### src/rtl/logic_unit_reg_if.sv
// Handshake/data bundle for logic_unit_reg.
// The master side is the producer of operands and the consumer of results;
// the slave side is the logic unit itself.
// Optional macro LOGIC_UNIT_POPCOUNT_EN adds the outPop signal.
interface logic_unit_reg_if #(
    parameter int WIDTH = 8
);
    localparam int PW = $clog2(WIDTH + 1);

    logic             inValid;
    logic             inReady;
    logic [WIDTH-1:0] inA;
    logic [WIDTH-1:0] inB;
    logic [2:0]       inOp;
    logic             inAcc;
    logic             inClr;
    logic             outValid;
    logic             outReady;
    logic [WIDTH-1:0] outY;
    logic             outZero;
    logic             outOnes;
`ifdef LOGIC_UNIT_POPCOUNT_EN
    logic [PW-1:0]    outPop;
`endif

    modport master (
        output inValid, inA, inB, inOp, inAcc, inClr, outReady,
        input  inReady, outValid, outY, outZero, outOnes
`ifdef LOGIC_UNIT_POPCOUNT_EN
        , input outPop
`endif
    );

    modport slave (
        input  inValid, inA, inB, inOp, inAcc, inClr, outReady,
        output inReady, outValid, outY, outZero, outOnes
`ifdef LOGIC_UNIT_POPCOUNT_EN
        , output outPop
`endif
    );
endinterface

### src/rtl/logic_unit_reg.sv
// Registered WIDTH-bit two-operand logic unit with accumulate mode.
// Eight bitwise operations, one-deep output register with backpressure,
// and an accumulator that can stand in for operand A.
// Optional macro LOGIC_UNIT_POPCOUNT_EN adds a registered population count
// of the result (bus.outPop).
//
// Handshake: a transfer happens on a rising edge where valid && ready are
// both high. inReady = !outValid || outReady, so a result that is being
// drained this cycle can be replaced by a new one in the same edge. While
// outValid && !outReady the result and its flags hold still and no input
// is taken; the producer may change its data freely until it is accepted.
module logic_unit_reg #(
    parameter int               WIDTH    = 8,
    parameter logic [WIDTH-1:0] ACC_INIT = '0
) (
    input logic              clk,
    input logic              rst_n,
    logic_unit_reg_if.slave  bus
);
    localparam int PW = $clog2(WIDTH + 1);

    localparam logic [2:0] OP_AND  = 3'b000;
    localparam logic [2:0] OP_OR   = 3'b001;
    localparam logic [2:0] OP_XOR  = 3'b010;
    localparam logic [2:0] OP_NOR  = 3'b011;
    localparam logic [2:0] OP_NAND = 3'b100;
    localparam logic [2:0] OP_XNOR = 3'b101;
    localparam logic [2:0] OP_NOTA = 3'b110;
    localparam logic [2:0] OP_PASS = 3'b111;

    logic [WIDTH-1:0] acc_q;
    logic [WIDTH-1:0] y_q;
    logic             valid_q;
    logic             zero_q;
    logic             ones_q;
    logic [WIDTH-1:0] op_a;
    logic [WIDTH-1:0] res;
    logic             in_ready;
    logic             accept;

    assign in_ready = !valid_q || bus.outReady;
    assign accept   = bus.inValid && in_ready;

    // Operand A: a same-cycle clear makes the accumulator read as ACC_INIT.
    always_comb begin
        op_a = bus.inA;
        if (bus.inAcc) begin
            op_a = bus.inClr ? ACC_INIT : acc_q;
        end
    end

    // Bitwise operation select.
    always_comb begin
        res = op_a;
        case (bus.inOp)
            OP_AND:  res = op_a & bus.inB;
            OP_OR:   res = op_a | bus.inB;
            OP_XOR:  res = op_a ^ bus.inB;
            OP_NOR:  res = ~(op_a | bus.inB);
            OP_NAND: res = ~(op_a & bus.inB);
            OP_XNOR: res = ~(op_a ^ bus.inB);
            OP_NOTA: res = ~op_a;
            OP_PASS: res = op_a;
            default: res = op_a;
        endcase
    end

    // Output register, flags and accumulator; an accepted result beats a clear.
    always_ff @(posedge clk) begin
        if (!rst_n) begin
            valid_q <= 1'b0;
            y_q     <= '0;
            zero_q  <= 1'b1;
            ones_q  <= 1'b0;
            acc_q   <= ACC_INIT;
        end else if (accept) begin
            valid_q <= 1'b1;
            y_q     <= res;
            zero_q  <= (res == '0);
            ones_q  <= &res;
            acc_q   <= res;
        end else begin
            if (bus.outReady) begin
                valid_q <= 1'b0;
            end
            if (bus.inClr) begin
                acc_q <= ACC_INIT;
            end
        end
    end

`ifdef LOGIC_UNIT_POPCOUNT_EN
    logic [PW-1:0] pop_next;
    logic [PW-1:0] pop_q;

    // Population count of the value about to be written to the output.
    always_comb begin
        pop_next = '0;
        for (int i = 0; i < WIDTH; i++) begin
            pop_next = pop_next + PW'(res[i]);
        end
    end

    // Count register, loaded and held alongside the result.
    always_ff @(posedge clk) begin
        if (!rst_n) begin
            pop_q <= '0;
        end else if (accept) begin
            pop_q <= pop_next;
        end
    end

    assign bus.outPop = pop_q;
`endif

    assign bus.inReady  = in_ready;
    assign bus.outValid = valid_q;
    assign bus.outY     = y_q;
    assign bus.outZero  = zero_q;
    assign bus.outOnes  = ones_q;
endmodule

### src/flat_wrapper.sv
// flat-port wrapper written by rule: the top's interface ports become plain ports
module logic_unit_reg_flat 
#(
    parameter int               WIDTH    = 8,
    parameter logic [WIDTH-1:0] ACC_INIT = '0
)
  (clk, rst_n, bus_inValid, bus_inA, bus_inB, bus_inOp, bus_inAcc, bus_inClr, bus_outReady, bus_inReady, bus_outValid, bus_outY, bus_outZero, bus_outOnes);
  logic_unit_reg_if #(.WIDTH(WIDTH)) bus_i ();
  input logic clk;
  input logic rst_n;
  input wire logic [$bits(bus_i.inValid)-1:0] bus_inValid;
  input wire logic [$bits(bus_i.inA)-1:0] bus_inA;
  input wire logic [$bits(bus_i.inB)-1:0] bus_inB;
  input wire logic [$bits(bus_i.inOp)-1:0] bus_inOp;
  input wire logic [$bits(bus_i.inAcc)-1:0] bus_inAcc;
  input wire logic [$bits(bus_i.inClr)-1:0] bus_inClr;
  input wire logic [$bits(bus_i.outReady)-1:0] bus_outReady;
  output wire logic [$bits(bus_i.inReady)-1:0] bus_inReady;
  output wire logic [$bits(bus_i.outValid)-1:0] bus_outValid;
  output wire logic [$bits(bus_i.outY)-1:0] bus_outY;
  output wire logic [$bits(bus_i.outZero)-1:0] bus_outZero;
  output wire logic [$bits(bus_i.outOnes)-1:0] bus_outOnes;
  assign bus_i.inValid = bus_inValid;
  assign bus_i.inA = bus_inA;
  assign bus_i.inB = bus_inB;
  assign bus_i.inOp = bus_inOp;
  assign bus_i.inAcc = bus_inAcc;
  assign bus_i.inClr = bus_inClr;
  assign bus_i.outReady = bus_outReady;
  assign bus_inReady = bus_i.inReady;
  assign bus_outValid = bus_i.outValid;
  assign bus_outY = bus_i.outY;
  assign bus_outZero = bus_i.outZero;
  assign bus_outOnes = bus_i.outOnes;
  logic_unit_reg #(.WIDTH(WIDTH), .ACC_INIT(ACC_INIT)) u_core (.clk(clk), .rst_n(rst_n), .bus(bus_i));
endmodule
### config.mk
export PLATFORM = ihp-sg13g2
export DESIGN_NAME = logic_unit_reg_flat
export DESIGN_NICKNAME = d
export VERILOG_FILES = /design/src/rtl/logic_unit_reg_if.sv /design/src/rtl/logic_unit_reg.sv /design/src/flat_wrapper.sv
export SDC_FILE = /design/constraint.sdc
export NUM_CORES = 1
export LEC_CHECK = 0
export BUFFER_PORTS_ARGS = -buffer_cell sg13g2_buf_2
export CAP_MARGIN = 20
export CORE_MARGIN = 30
export CORE_UTILIZATION = 44
export DETAILED_ROUTE_END_ITERATION = 16
export GPL_TIMING_DRIVEN = 0
export PLACE_DENSITY_LB_ADDON = 0.3
export SLEW_MARGIN = 30
export SYNTH_ARGS = -nofsm -noshare
export SYNTH_HDL_FRONTEND = slang
export SYNTH_SLANG_ARGS = --single-unit
### constraint.sdc
create_clock -name clk -period 1.5 [get_ports clk]
set_input_delay 0.3 -clock clk [delete_from_list [all_inputs] [get_ports clk]]
set_output_delay 0.3 -clock clk [all_outputs]
set_load 0.005 [all_outputs]
# Word level (Yosys, flattened, before mapping)
# Cells that the tools add are included.
[op_classes] n_eq_ne=7 bitwise_logic=7 muxes=6 n_reduce_logical=7
[ops] cell="8-bit one-hot mux with 8 select lines" n=1
[ops] cell="8-bit inverter" n=4
[ops] cell="8-bit two-way mux" n=3
[ops] cell="3-bit == test (second input constant)" n=4
[ops] cell="8-bit bitwise AND" n=1
[ops] cell="8-bit zero test" n=1
[ops] cell="8-bit OR" n=1
[ops] cell="8-bit AND reduction" n=1
[ops] cell="8-bit XOR" n=1
[ops] cell="3-bit by 2-bit == test with 1-bit output (second input constant)" n=2
[ops] cell="3-bit by 1-bit == test with 1-bit output (second input constant)" n=1
[ops] cell="3-bit zero test" n=1
[ops] cell="1-bit two-way mux" n=2
[ops] cell="2-bit nonzero test" n=1
[ops] cell="1-bit logical AND" n=1
[ops] cell="1-bit zero test" n=1
[ops] cell="1-bit logical OR" n=1
[word_totals] regBits=19 output_inout_bits=12 input_bits=25 wordCells=32

# Depth between registers and ports, before layout
# Gate-level depths: netlist of run 1.
[logic_depth] ltp_word=6 ltp_mapped=9 ltp_nobuf=7

# Worst setup path after synthesis of run 1
# No wires, ideal clock.
[synth_path] path_type="in2reg" startpoint="input port bus_inAcc" endpoint="register u_core.zero_q, in the netlist u_core.bus.outZero" arrival_ps=1282 n_path_buf=1 cell_stages=8 required_time_ps=1373 setup_ps=127 path_slack_ps=91 cell_sequence="buf_8 nand3b_1 nand2_2 mux2_1 nor4_1 nand2_1 or4_1 o21ai_1"
[synth_between] elab_chain_len=5 elab_cells_between_ends=10 classes_between="2 x mux; 7 x bitwise; 1 x reduce/logical"
[synth_lines] element="start: declaration" line="flat_wrapper.sv:15" text="input wire logic [$bits(bus_i.inAcc)-1:0] bus_inAcc;"
[synth_lines] element="8-bit two-way mux *" line="logic_unit_reg.sv:47" text="if (bus.inAcc) begin"
[synth_lines] element="8-bit XOR (tied with other cells)" line="logic_unit_reg.sv:58, logic_unit_reg.sv:61"
[synth_lines] element="8-bit inverter, on equally long branches" line="logic_unit_reg.sv:61, logic_unit_reg.sv:59, logic_unit_reg.sv:60"
[synth_lines] element="8-bit one-hot mux with 8 select lines *" line="logic_unit_reg.sv:55" text="case (bus.inOp)"
[synth_lines] element="8-bit zero test *" line="logic_unit_reg.sv:79" text="zero_q <= (res == '0);"
[synth_lines] element="end signal: assignment" line="logic_unit_reg.sv:79"
[synth_lines] element="end: declaration" line="logic_unit_reg.sv:34" text="logic zero_q;"
# Mark *: on every way between the ends. The rest lies on a longest branch, timed or not.
# A chain may end at the register's enable or synchronous reset.

# Worst setup path in the final report of run 1
[layout_path] startpoint="input port bus_inClr" endpoint="register u_core.zero_q, in the netlist u_core.bus.outZero"
[layout_between] elab_chain_len=6 elab_cells_between_ends=11 classes_between="3 x mux; 7 x bitwise; 1 x reduce/logical"
[layout_lines] element="start: declaration" line="flat_wrapper.sv:16" text="input wire logic [$bits(bus_i.inClr)-1:0] bus_inClr;"
[layout_lines] element="8-bit two-way mux *"
[layout_lines] element="8-bit two-way mux *" line="logic_unit_reg.sv:47"
[layout_lines] element="8-bit XOR (tied with other cells)" line="logic_unit_reg.sv:58, logic_unit_reg.sv:61"
[layout_lines] element="8-bit inverter, on equally long branches" line="logic_unit_reg.sv:61, logic_unit_reg.sv:59, logic_unit_reg.sv:60"
[layout_lines] element="8-bit one-hot mux with 8 select lines *" line="logic_unit_reg.sv:55"
[layout_lines] element="8-bit zero test *" line="logic_unit_reg.sv:79"
# Marks and branches as above.

==> results of run 1 <==
==> power groups by stage <==
stage / clock network (mW) / registers (mW) / logic, mW
2_1_floorplan: 0 / 0.745 / 0.197
3_3_place_gp: 0 / 0.745 / 0.285
3_5_place_dp: 0 / 0.747 / 0.297
4_1_cts: 0.247 / 0.739 / 0.310
5_1_grt: 0.268 / 0.741 / 0.366
6_report: 0.243 / 0.739 / 0.336
==> area by class of cell <==
cell class,instances,area [sq um],area share
clock inverters,1,5.44,0.00133
inverters,19,103,0.0253
flip-flops and latches,19,931,0.228
clock buffers,5,72.6,0.0177
tie cells,19,138,0.0337
repair buffers,58,628,0.154
plain buffers,13,181,0.0444
multi-input cells,188,2030,0.496
==> placed cells by master, fill, tap and decap left out, types with 2 or more instances in the layout <==
master    synthesis  final
buf_8             2      8
nand2_2           2      6
a221oi_1          2      2
a22oi_1          15     15
nand2b_2          1      2
nand3b_1          8      8
a21o_1            7      7
nor4_2            4      6
nor4_1            5      3
a21oi_2           0      3
nand3_1          11     11
and4_1            7      7
inv_1            19     20
dfrbpq_1         19     19
nand2b_1         23     22
nand4_1           3      3
nor3_1            9      9
and3_1            7      7
nor2_1            5      4
tiehi             1     19
mux2_1            5      5
buf_4             7     18
buf_2             2     38
nand2_1          11      7
and2_1            4      4
buf_1             2     12
o21ai_1          14     14
or4_1             2      2
a21oi_1          39     36
nor2_2            1      2
==> registers in the layout, summed over array words and instances (netlist names) <==
signal and count:
u_core.bus.outOnes 1, u_core.bus.outY 8, u_core.bus.outValid 1, u_core.acc_q 8, u_core.bus.outZero 1
==> critical path, cell delays in order <==
cell and delay [ns]:
buf_8 0.06, buf_8 0.07, buf_8 0.08, nand3b_1 0.11
buf_4 0.10, and3_1 0.09, mux2_1 0.11, a22oi_1 0.16
nand4_1 0.17, or4_1 0.22, o21ai_1 0.09
==> metal layers <==
layer   vias up  GRT usage
Metal5        -          0
Metal4        0          0
Metal3       41     0.0686
Metal2      894      0.130
Metal1     1040          -
==> final timing paths <==
kind	start	end	slack, ns
setup / recovery	bus_inClr	u_core.bus.outZero$_SDFFE_PN1P_	0.004
setup reg to reg	u_core.acc_q[0]$_SDFF_PN0_	u_core.bus.outZero$_SDFFE_PN1P_	0.08
hold reg to reg	u_core.bus.outY[3]$_SDFFE_PN0P_	u_core.bus.outY[3]$_SDFFE_PN0P_	0.29
hold / removal	rst_n	u_core.bus.outValid$_SDFFE_PN0P_	0.29
==> cell usage after synthesis (3+ instances only) <==
cell	instances
o21ai_1	14
a21oi_1	39
nor3_1	9
nand3_1	11
a21o_1	7
a22oi_1	15
buf_4	7
nor4_1	5
nor4_2	4
nand2_1	11
dfrbpq_1	19
nor2_1	5
inv_1	19
mux2_1	5
and3_1	7
nand2b_1	23
nand4_1	3
and2_1	4
nand3b_1	8
and4_1	7
==> per-stage QoR <==
step / instances / setup slack (ns)
2_1_floorplan: 258 / 0.0911
3_3_place_gp: 293 / -0.260
3_5_place_dp: 307 / -0.406
4_1_cts: 317 / 0.0000442
5_1_grt: 322 / -0.0549
6_report: 322 / 0.00358
==> timing repair <==
item / in CTS / in global routing
setup endpoints to repair: 13 / 8
setup buffers: 4 / 6
pin swaps: 8 / 12
gates resized for setup: 15 / 21
==> logic make-up (layout without fill, tap and decap cells) <==
kind of cell / Yosys count / count (layout) / synth area share
AO/OA/AOI/OAI: 77 / 77 / 0.239
AND/OR/NAND/NOR: 106 / 106 / 0.350
multiplexers: 5 / 5 / 0.0284
buffers and inverters: 32 / 96 / 0.0893
flip-flops: 19 / 19 / 0.292
other: 1 / 19 / 0.00227
==> impl_metrics.csv, run 1 <==
group,metric,value,unit
run_status,status,"completed",
timing,drv_fanout,0,
logic_synthesis,synth_ff_type,"dfrbpq_1",
power,leakage,204,nW
cells_and_area,area_delta_synth_final,28.1,%
timing,max_freq,668,MHz
logic_synthesis,synth.largest_area_cell,"dfrbpq_1",
timing,period_share,0.998,
logic_synthesis,avgSynthCellArea,13.3,sq um
detailed_routing,num_vias,1975,
floorplanning,die_h,145,microns
logic_synthesis,synth_cell_types,32,
floorplanning,nWellTaps,0,
power,intPower,1.01,mW
detailed_routing,post-route-drc-count,0,
placed_design,place_congestion,0.489,
detailed_routing,dr_wl_metal3,3100,microns
setup_path,path_max_fanout,8,
detailed_routing,antenna_left,0,
logic_synthesis,ys_ff_latch,19,
placed_design,placed_area,3740,sq um
placed_design,dp_hpwl,6050,microns
detailed_routing,wire_per_inst,23.8,microns
setup_path,worst_setup_path_end_kind,"flip-flop",
cts,clk_latency,0.19,ns
floorplanning,row_count,22,
min_path,hold_depth,3,
cts,clk_path_buf_depth,2,
cts,cts_tree,"done",
global_route,grt_pass1_wl,11900,microns
detailed_routing,viasPerCell,6.13,
cts,numClockSinks,19,
timing,hold_slack,0.288,ns
cts,numCtsBuffers,5,
setup_path,reg2reg_depth,7,
setup_path,startpoint_type,"input pin",
cts,cts-root-buf,"buf_4",
logic_synthesis,synthTopCellsByArea,"dfrbpq_1 (29%), a21oi_1 (11%), nand2b_1 (6.5%)",
cts,clkTransAtPathRegs,0.04,ns
logic_synthesis,syn_inst,240,
power,power.density,322,nW/um^2
detailed_routing,wl,7660,microns
global_route,grt_max_degree,9,
logic_synthesis,synthesis.area,3190,sq um
floorplanning,io_pins,37,
detailed_routing,drt-initial-drc-count,148,
detailed_routing,metal4_length,154,microns
detailed_routing,dr.pass1.iters,4,
global_route,grt_pass1_vias,1969,
floorplanning,die_w,145,microns
logic_synthesis,synth.yosys.seq_area_share,0.292,
min_path,min_path_type,"in2reg",
timing,max_slew.worst_pin.slew,0.233,ns
cells_and_area,utilization,0.582,
setup_path,cp_data_required_time,1.56,ns
detailed_routing,metal2_length,4410,microns
power,switchingPower,307,uW
floorplanning,initial_core_util,0.454,
global_route,grt_overflow,0,
power,p_seq_frac,0.561,
global_route,grtUsageTotal,0.0478,
cells_and_area,drive_above_1_share,0.258,
global_route,antenna_found_initial,0,
timing,relSlewSlack,0.907,
cells_and_area,fin_nets,348,
cts,cts_hold_buf,0,
setup_path,critPathKind,"in2reg",
floorplanning,design.die.area,21100,sq um
run,drv_cap,0,
timing,final_max_slew_viol_count,0,
timing,setup_viol_count_final,0,
timing,rsz0062_at_grt,"yes",
logic_synthesis,yosys_warnings,1,
floorplanning,core-area,7030,sq um
cells_and_area,fillers,421,
timing,clock_skew,0.00547,ns
detailed_routing,highest_layer,"Metal4",
power,irDropWorstVdd,2.09,mV
timing,setup_tns,0,ns
setup_path,worstPathArrival,1.56,ns
cts,htree_levels,2,
cells_and_area,postLayoutCellArea,4090,sq um
power,total_power,1.32,mW
timing,final-hold-violation-count,0,
logic_synthesis,yosysTopAreaCellShare,0.292,
power,power.combinational.fraction,0.255,
timing,fin_crit,1.50,ns
power,p_clk_frac,0.184,
cells_and_area,diodes,0,
power,switching_share,0.233,
placed_design,port_buffers,35,
Power figures use the tool's default switching activity.
==> run 2, diff against run 1 <==
--- a/config.mk
+++ b/config.mk
@@ -7,6 +7,7 @@
 export LEC_CHECK = 0
 export BUFFER_PORTS_ARGS = -buffer_cell sg13g2_buf_2
 export CAP_MARGIN = 20
+export CORE_ASPECT_RATIO = 1.1
 export CORE_MARGIN = 30
 export CORE_UTILIZATION = 44
 export DETAILED_ROUTE_END_ITERATION = 16
==> run 2 against run 1 <==
  * Final area up 3.7%
  * Register-to-register slack lost 0.05 ns
  * Global-route usage up 0.29 points
  * Setup slack worse by 0.035 ns
  * Combinational power increased by 6%
  * First-iteration DRC count fell by 28%
  * Sequential power hardly changed
  * The flow now finishes with violations (negative setup slack)
  * Sequential share of layout area shrank 0.82 points
  * Sequential cell count unchanged
==> impl_metrics.csv, run 2 (synthesized netlist as in run 1, its figures left out) <==
group,metric,value,unit
cells_and_area,mostFrequentLayoutCells,"buf_2 (41), a21oi_1 (35), nand2b_1 (22), buf_1 (22), inv_1 (20)",
cells_and_area,area_delta_synth_final,32.9,%
timing,rsz0062_at_grt,"yes",
cts,cts_hold_buf,0,
cts,numCtsBuffers,5,
cts,cts-root-buf,"buf_4",
setup_path,r2r_end,"u_core.bus.outZero$_SDFFE_PN1P_",
min_path,hold_depth,2,
timing,clock_skew,0.00296,ns
floorplanning,nWellTaps,0,
timing,max_slew.worst_pin.slew,0.239,ns
run_status,status,"complete, but fails checks",
detailed_routing,drt-initial-drc-count,106,
placed_design,port_buffers,35,
setup_path,startpoint_type,"input pin",
setup_path,worst_setup_path_end_kind,"flip-flop",
global_route,grtUsageTotal,0.0508,
timing,relSlewSlack,0.905,
cts,numClockSinks,19,
floorplanning,row_count,23,
floorplanning,core-area,7010,sq um
setup_path,reg2reg_slack,0.03,ns
detailed_routing,num_vias,2009,
detailed_routing,post-route-drc-count,0,
setup_path,cp_data_required_time,1.56,ns
floorplanning,io_pins,37,
cells_and_area,diodes,0,
global_route,grt_max_degree,9,
min_path,worstHoldStart,"u_core.bus.outY[2]$_SDFFE_PN0P_",
detailed_routing,viasPerCell,6.05,
run,drv_cap,0,
detailed_routing,wl,7950,microns
placed_design,place_congestion,0.504,
setup_path,critPathKind,"in2reg",
min_path,min_path_type,"reg2reg",
setup_path,path_max_fanout,8,
cells_and_area,utilization,0.605,
cells_and_area,final_common_cell,"buf_2",
timing,final-hold-violation-count,0,
global_route,antenna_found_initial,0,
detailed_routing,wire_per_inst,24.0,microns
power,leakage,196,nW
timing,max_freq,653,MHz
placed_design,dp_hpwl,6310,microns
detailed_routing,dr.pass1.iters,5,
floorplanning,die_w,141,microns
cells_and_area,fin_nets,358,
timing,period_share,1.02,
timing,drv_fanout,0,
setup_path,reg2reg_depth,7,
timing,setup_viol_count_final,1,
cts,htree_levels,2,
global_route,grt_pass1_vias,2005,
cts,clk_path_buf_depth,2,
floorplanning,design.die.area,21100,sq um
global_route,grt_pass1_wl,12100,microns
cts,clkTransAtPathRegs,0.04,ns
detailed_routing,antenna_left,0,
timing,final_max_slew_viol_count,0,
timing,fin_crit,1.53,ns
cells_and_area,drive_above_1_share,0.256,
min_path,hold_path_end,"u_core.bus.outY[2]$_SDFFE_PN0P_",
cells_and_area,fillers,407,
cts,cts_tree,"done",
global_route,grt_overflow,0,
placed_design,dp_slack,-0.503,ns
floorplanning,initial_core_util,0.455,
power,power.density,313,nW/um^2
power,irDropWorstVdd,4.21,mV
floorplanning,die_h,149,microns
setup_path,regToRegStartpoint,"u_core.acc_q[0]$_SDFF_PN0_",
timing,worst_slack,-0.0312,ns
cts,clk_latency,0.19,ns
setup_path,worstPathArrival,1.59,ns
run_status,violations,"negative setup slack",
-- run 2: what timing repair did --
action,in CTS,in global routing
endpoints found under the setup margin,15,9
setup buffers,17,3
gates resized for setup,27,13
pin swaps,13,11
-- run 2: final cells by class --
type / instances / area, sq um / area share
timing repair buffer: 68 / 749 / 0.177
multi-input combinational: 188 / 2040 / 0.481
sequential: 19 / 931 / 0.219
clock buffer: 5 / 72.6 / 0.0171
inverter: 19 / 103 / 0.0244
tie: 19 / 138 / 0.0325
clock inverter: 1 / 5.44 / 0.00128
buffer: 13 / 203 / 0.0479
-- run 2: per-layer routing --
layer | wire, microns | share of wire | vias to the layer above | GRT usage
Metal5 | 0 | 0 | - | 0
Metal4 | 342 | 0.043 | 0 | 0.00197
Metal3 | 3260 | 0.41 | 58 | 0.0764
Metal2 | 4350 | 0.55 | 890 | 0.131
Metal1 | - | - | 1061 | -
-- run 2: per-stage QoR --
stage | hold WS, ns | cell area, sq um | std cells | TNS [ns] | total power [mW]
2_1_floorplan | 0.273 | 3320 | 258 | 0 | 0.942
3_3_place_gp | 0.278 | 3640 | 293 | -1.19 | 1.03
3_5_place_dp | 0.284 | 3740 | 307 | -4.84 | 1.05
4_1_cts | 0.288 | 4110 | 329 | -0.0137 | 1.31
5_1_grt | 0.295 | 4240 | 332 | -0.163 | 1.38
6_report | 0.292 | 4240 | 332 | -0.0312 | 1.33
-- run 2: critical path, cell delays in order --
cell and delay (ns):
buf_2 0.08, buf_4 0.11, buf_8 0.08, buf_4 0.10, buf_8 0.08, mux2_1 0.15
a22oi_1 0.16, buf_1 0.12, nand4_1 0.12, or4_1 0.20, o21ai_1 0.09
-- run 2: how the worst max path moves through the flow --
stage	to	slack, ns	startpoint
CTS	u_core.bus.outZero$_SDFFE_PN1P_	-0.01	bus_inAcc
global placement	u_core.bus.outZero$_SDFFE_PN1P_	-0.28	bus_inAcc
floorplan	u_core.bus.outZero$_SDFFE_PN1P_	0.09	bus_inAcc
detailed placement	u_core.bus.outZero$_SDFFE_PN1P_	-0.50	bus_inAcc
finish	u_core.bus.outZero$_SDFFE_PN1P_	-0.03	bus_inOp[2]
global route	u_core.bus.outZero$_SDFFE_PN1P_	-0.09	u_core.acc_q[0]$_SDFF_PN0_
-- run 2: report_power, final --
part | switching [mW] | total, mW | internal (mW)
clock | 0.110 | 0.234 | 0.124
combinational | 0.182 | 0.355 | 0.173
sequential | 0.0108 | 0.739 | 0.728
total | 0.302 | 1.33 | 1.02
==> run 3, diff against run 2 <==
--- a/config.mk
+++ b/config.mk
@@ -5,6 +5,7 @@
 export SDC_FILE = /design/constraint.sdc
 export NUM_CORES = 1
 export LEC_CHECK = 0
+export ABC_AREA = 1
 export BUFFER_PORTS_ARGS = -buffer_cell sg13g2_buf_2
 export CAP_MARGIN = 20
 export CORE_ASPECT_RATIO = 1.1
@@ -13,6 +14,7 @@
 export DETAILED_ROUTE_END_ITERATION = 16
 export GPL_TIMING_DRIVEN = 0
 export PLACE_DENSITY_LB_ADDON = 0.3
+export REMOVE_ABC_BUFFERS = 1
 export SLEW_MARGIN = 30
 export SYNTH_ARGS = -nofsm -noshare
 export SYNTH_HDL_FRONTEND = slang
==> run 3 against run 2 <==
  * Synthesized area decreased by 7.4%
  * Critical path type unchanged
  * Power decreased by 7.1%
  * Final area decreased by 18%
  * Utilization decreased by 6.5 points
  * Cell count decreased by 4.5%
  * Critical endpoint is now u_core.bus.outOnes$_SDFFE_PN0P_
  * Largest power group unchanged
  * Die area decreased by 4.4%
  * Non-clock buffer count decreased by 32
  * Maximum frequency increased by 12%
  * Combinational power decreased by 27%
  * The flow now finishes without violations
==> impl_metrics.csv, run 3 <==
group,metric,value,unit
run_status,status,"completed",
cts,cts_tree,"done",
power,irDropWorstVdd,10.1,mV
logic_synthesis,synth.largest_area_cell,"dfrbpq_1",
logic_synthesis,synthesis.area,2960,sq um
timing,relSlewSlack,0.850,
logic_synthesis,synth_ff_type,"dfrbpq_1",
placed_design,port_buffers,36,
cells_and_area,final_common_cell,"nand2_1",
timing,final_max_slew_viol_count,0,
setup_path,crit_buf_inv,1,
power,leakage,196,nW
power,switchingPower,276,uW
setup_path,critPathKind,"in2reg",
logic_synthesis,synth_cell_types,22,
placed_design,placed_area,3350,sq um
power,power.density,353,nW/um^2
timing,fin_crit,1.36,ns
cts,htree_levels,2,
cts,clk_path_buf_depth,2,
logic_synthesis,synthTopCellsByArea,"dfrbpq_1 (31%), nand2_1 (18%), nand3_1 (12%)",
setup_path,startpoint_type,"input pin",
min_path,hold_depth,3,
detailed_routing,drt-initial-drc-count,86,
timing,max_freq,734,MHz
logic_synthesis,synth.yosys.seq_area_share,0.315,
logic_synthesis,avgSynthCellArea,11.7,sq um
cts,clk_latency,0.18,ns
power,p_clk_frac,0.187,
setup_path,cpMaxStageDelayCell,"nand3_1",
timing,setup_viol_count_final,0,
detailed_routing,wire_per_inst,20.6,microns
logic_synthesis,yosysMostFrequentCell,"nand2_1",
cells_and_area,drive_above_1_share,0.221,
placed_design,place_congestion,0.520,
min_path,min_path_type,"in2reg",
power,power.combinational.fraction,0.210,
cts,numClockSinks,19,
timing,max_slew.worst_pin.slew,0.376,ns
power,intPower,957,uW
detailed_routing,wl,6520,microns
placed_design,dp_hpwl,5290,microns
cells_and_area,postLayoutCellArea,3490,sq um
cells_and_area,diodes,0,
logic_synthesis,ys_ff_latch,19,
cells_and_area,fillers,402,
global_route,grtUsageTotal,0.0440,
logic_synthesis,syn_inst,253,
logic_synthesis,synth_common_cells,"nand2_1 (73), nand3_1 (38), a21oi_1 (32)",
cells_and_area,fin_nets,343,
setup_path,worstPathArrival,1.42,ns
global_route,grt_pass1_vias,1726,
setup_path,worst_setup_path_end_kind,"flip-flop",
detailed_routing,antenna_left,0,
timing,rsz0062_at_grt,"no",
run,drv_cap,0,
logic_synthesis,yosys_warnings,1,
floorplanning,initial_core_util,0.457,
floorplanning,die_h,146,microns
cts,clkTransAtPathRegs,0.04,ns
setup_path,cp_common_cell,"nand2_1",
cells_and_area,mostFrequentLayoutCells,"nand2_1 (73), nand3_1 (38), buf_2 (38)",
detailed_routing,num_vias,1759,
global_route,grt_pass1_wl,10300,microns
timing,period_share,0.909,
floorplanning,design.die.area,20200,sq um
setup_path,path_depth,11,
setup_path,path_cells,"buf_2, nand3_1, nand2_1, o21ai_1, nand2_1, nor2b_1, nand2_1, nand2_1, nor2b_1, nand3_1, a21oi_1",
detailed_routing,post-route-drc-count,0,
timing,final-hold-violation-count,0,
cts,numCtsBuffers,5,
cts,cts-root-buf,"buf_4",
power,p_seq_frac,0.602,
setup_path,reg2reg_depth,9,
timing,drv_fanout,0,
global_route,grt_overflow,0,
global_route,grt_max_degree,9,
setup_path,cp_data_required_time,1.55,ns
setup_path,max_stage_delay,0.34,ns
floorplanning,row_count,22,
floorplanning,io_pins,37,
floorplanning,nWellTaps,0,
global_route,antenna_found_initial,0,
detailed_routing,viasPerCell,5.55,
floorplanning,die_w,138,microns
setup_path,path_max_fanout,8,
timing,clock_skew,0.00177,ns
floorplanning,core-area,6470,sq um
cells_and_area,area_delta_synth_final,18.2,%
timing,setup_tns,0,ns
setup_path,path_delay_family,"simple AND/OR/NAND/NOR gates",
logic_synthesis,yosysTopAreaCellShare,0.315,
detailed_routing,dr.pass1.iters,4,
power,switching_share,0.224,
-- run 3: changes by cell type in the layout (fill, tap and decap cells not counted), moves of 7 or more --
cell / change
and4_1: -7
and3_1: -7
nand3b_1: -8
nand2b_1: -20
a22oi_1: -15
nand3_1: +27
a21o_1: -7
nor2_1: +8
nand2_1: +68
buf_1: -14
buf_4: -7
nor3_1: -8
-- run 3: logic make-up after synthesis --
kind of cell / after synthesis / share of synthesized area
buf+inv: 27 / 0.0780
simple gates: 159 / 0.460
flops: 19 / 0.315
other cells: 1 / 0.00246
compound gates: 47 / 0.144
-- run 3: routing by layer --
metal | global-route usage | wire [microns] | part of all wire | up-vias
Metal5 | 0 | 0 | 0 | -
Metal4 | 0 | 279 | 0.043 | 0
Metal3 | 0.0647 | 2710 | 0.42 | 31
Metal2 | 0.117 | 3530 | 0.54 | 757
Metal1 | - | - | - | 971
-- run 3: worst reg2reg max path, stage by stage (launching register included) --
cell      delay, ns
dfrbpq_1       0.18
nand2b_1       0.06
nand2_1        0.05
buf_1          0.14
buf_1          0.17
inv_1          0.15
nand3_1        0.15
nor3_2         0.08
nand2_1        0.06
o21ai_1        0.09
-- run 3: layout make-up --
cell class	count	area, sq um	share of cell area
flip-flops and latches	19	931	0.266
inverters	18	114	0.0327
clock inverters	1	5.44	0.00156
tie cells	19	138	0.0395
multi-input cells	206	1790	0.511
repair buffers	49	446	0.128
clock buffers	5	72.6	0.0208
-- run 3: timing repair --
| item | 4_1_cts | 5_1_grt |
|---|---|---|
| endpoints found under the hold margin | 0 | 0 |
| resized for setup | 0 | 4 |
| setup buffers | 0 | 5 |
| endpoints found under the setup margin | 0 | 2 |
| hold buffers | 0 | 0 |
-- run 3: worst paths after layout --
check	start	to	slack, ns
max	bus_inOp[0]	u_core.bus.outOnes$_SDFFE_PN0P_	0.14
max reg2reg	u_core.bus.outValid$_SDFFE_PN0P_	u_core.bus.outZero$_SDFFE_PN1P_	0.22
min reg2reg	u_core.bus.outY[5]$_SDFFE_PN0P_	u_core.bus.outY[5]$_SDFFE_PN0P_	0.29
min	rst_n	u_core.acc_q[5]$_SDFF_PN0_	0.29
-- run 3: per-stage QoR --
stage / utilization / worst slack [ns] / hold slack [ns] / total power, mW / std cells
finish: 0.540 / 0.137 / 0.286 / 1.23 / 317
global route: 0.540 / 0.0110 / 0.288 / 1.29 / 317
CTS: 0.531 / 0.0423 / 0.281 / 1.24 / 312
detailed placement: 0.519 / -0.142 / 0.284 / 1.01 / 306
global placement: 0.510 / -0.227 / 0.279 / 0.994 / 298
floorplan: - / 0.147 / 0.273 / 0.910 / 262
-- run 3: power by group through the flow --
stage               logic (mW)  registers [mW]  clock network, mW
detailed placement       0.255           0.750                  0
CTS                      0.256           0.743              0.236
global route             0.295           0.745              0.252
global placement         0.245           0.749                  0
floorplan                0.162           0.748                  0
finish                   0.259           0.743              0.231
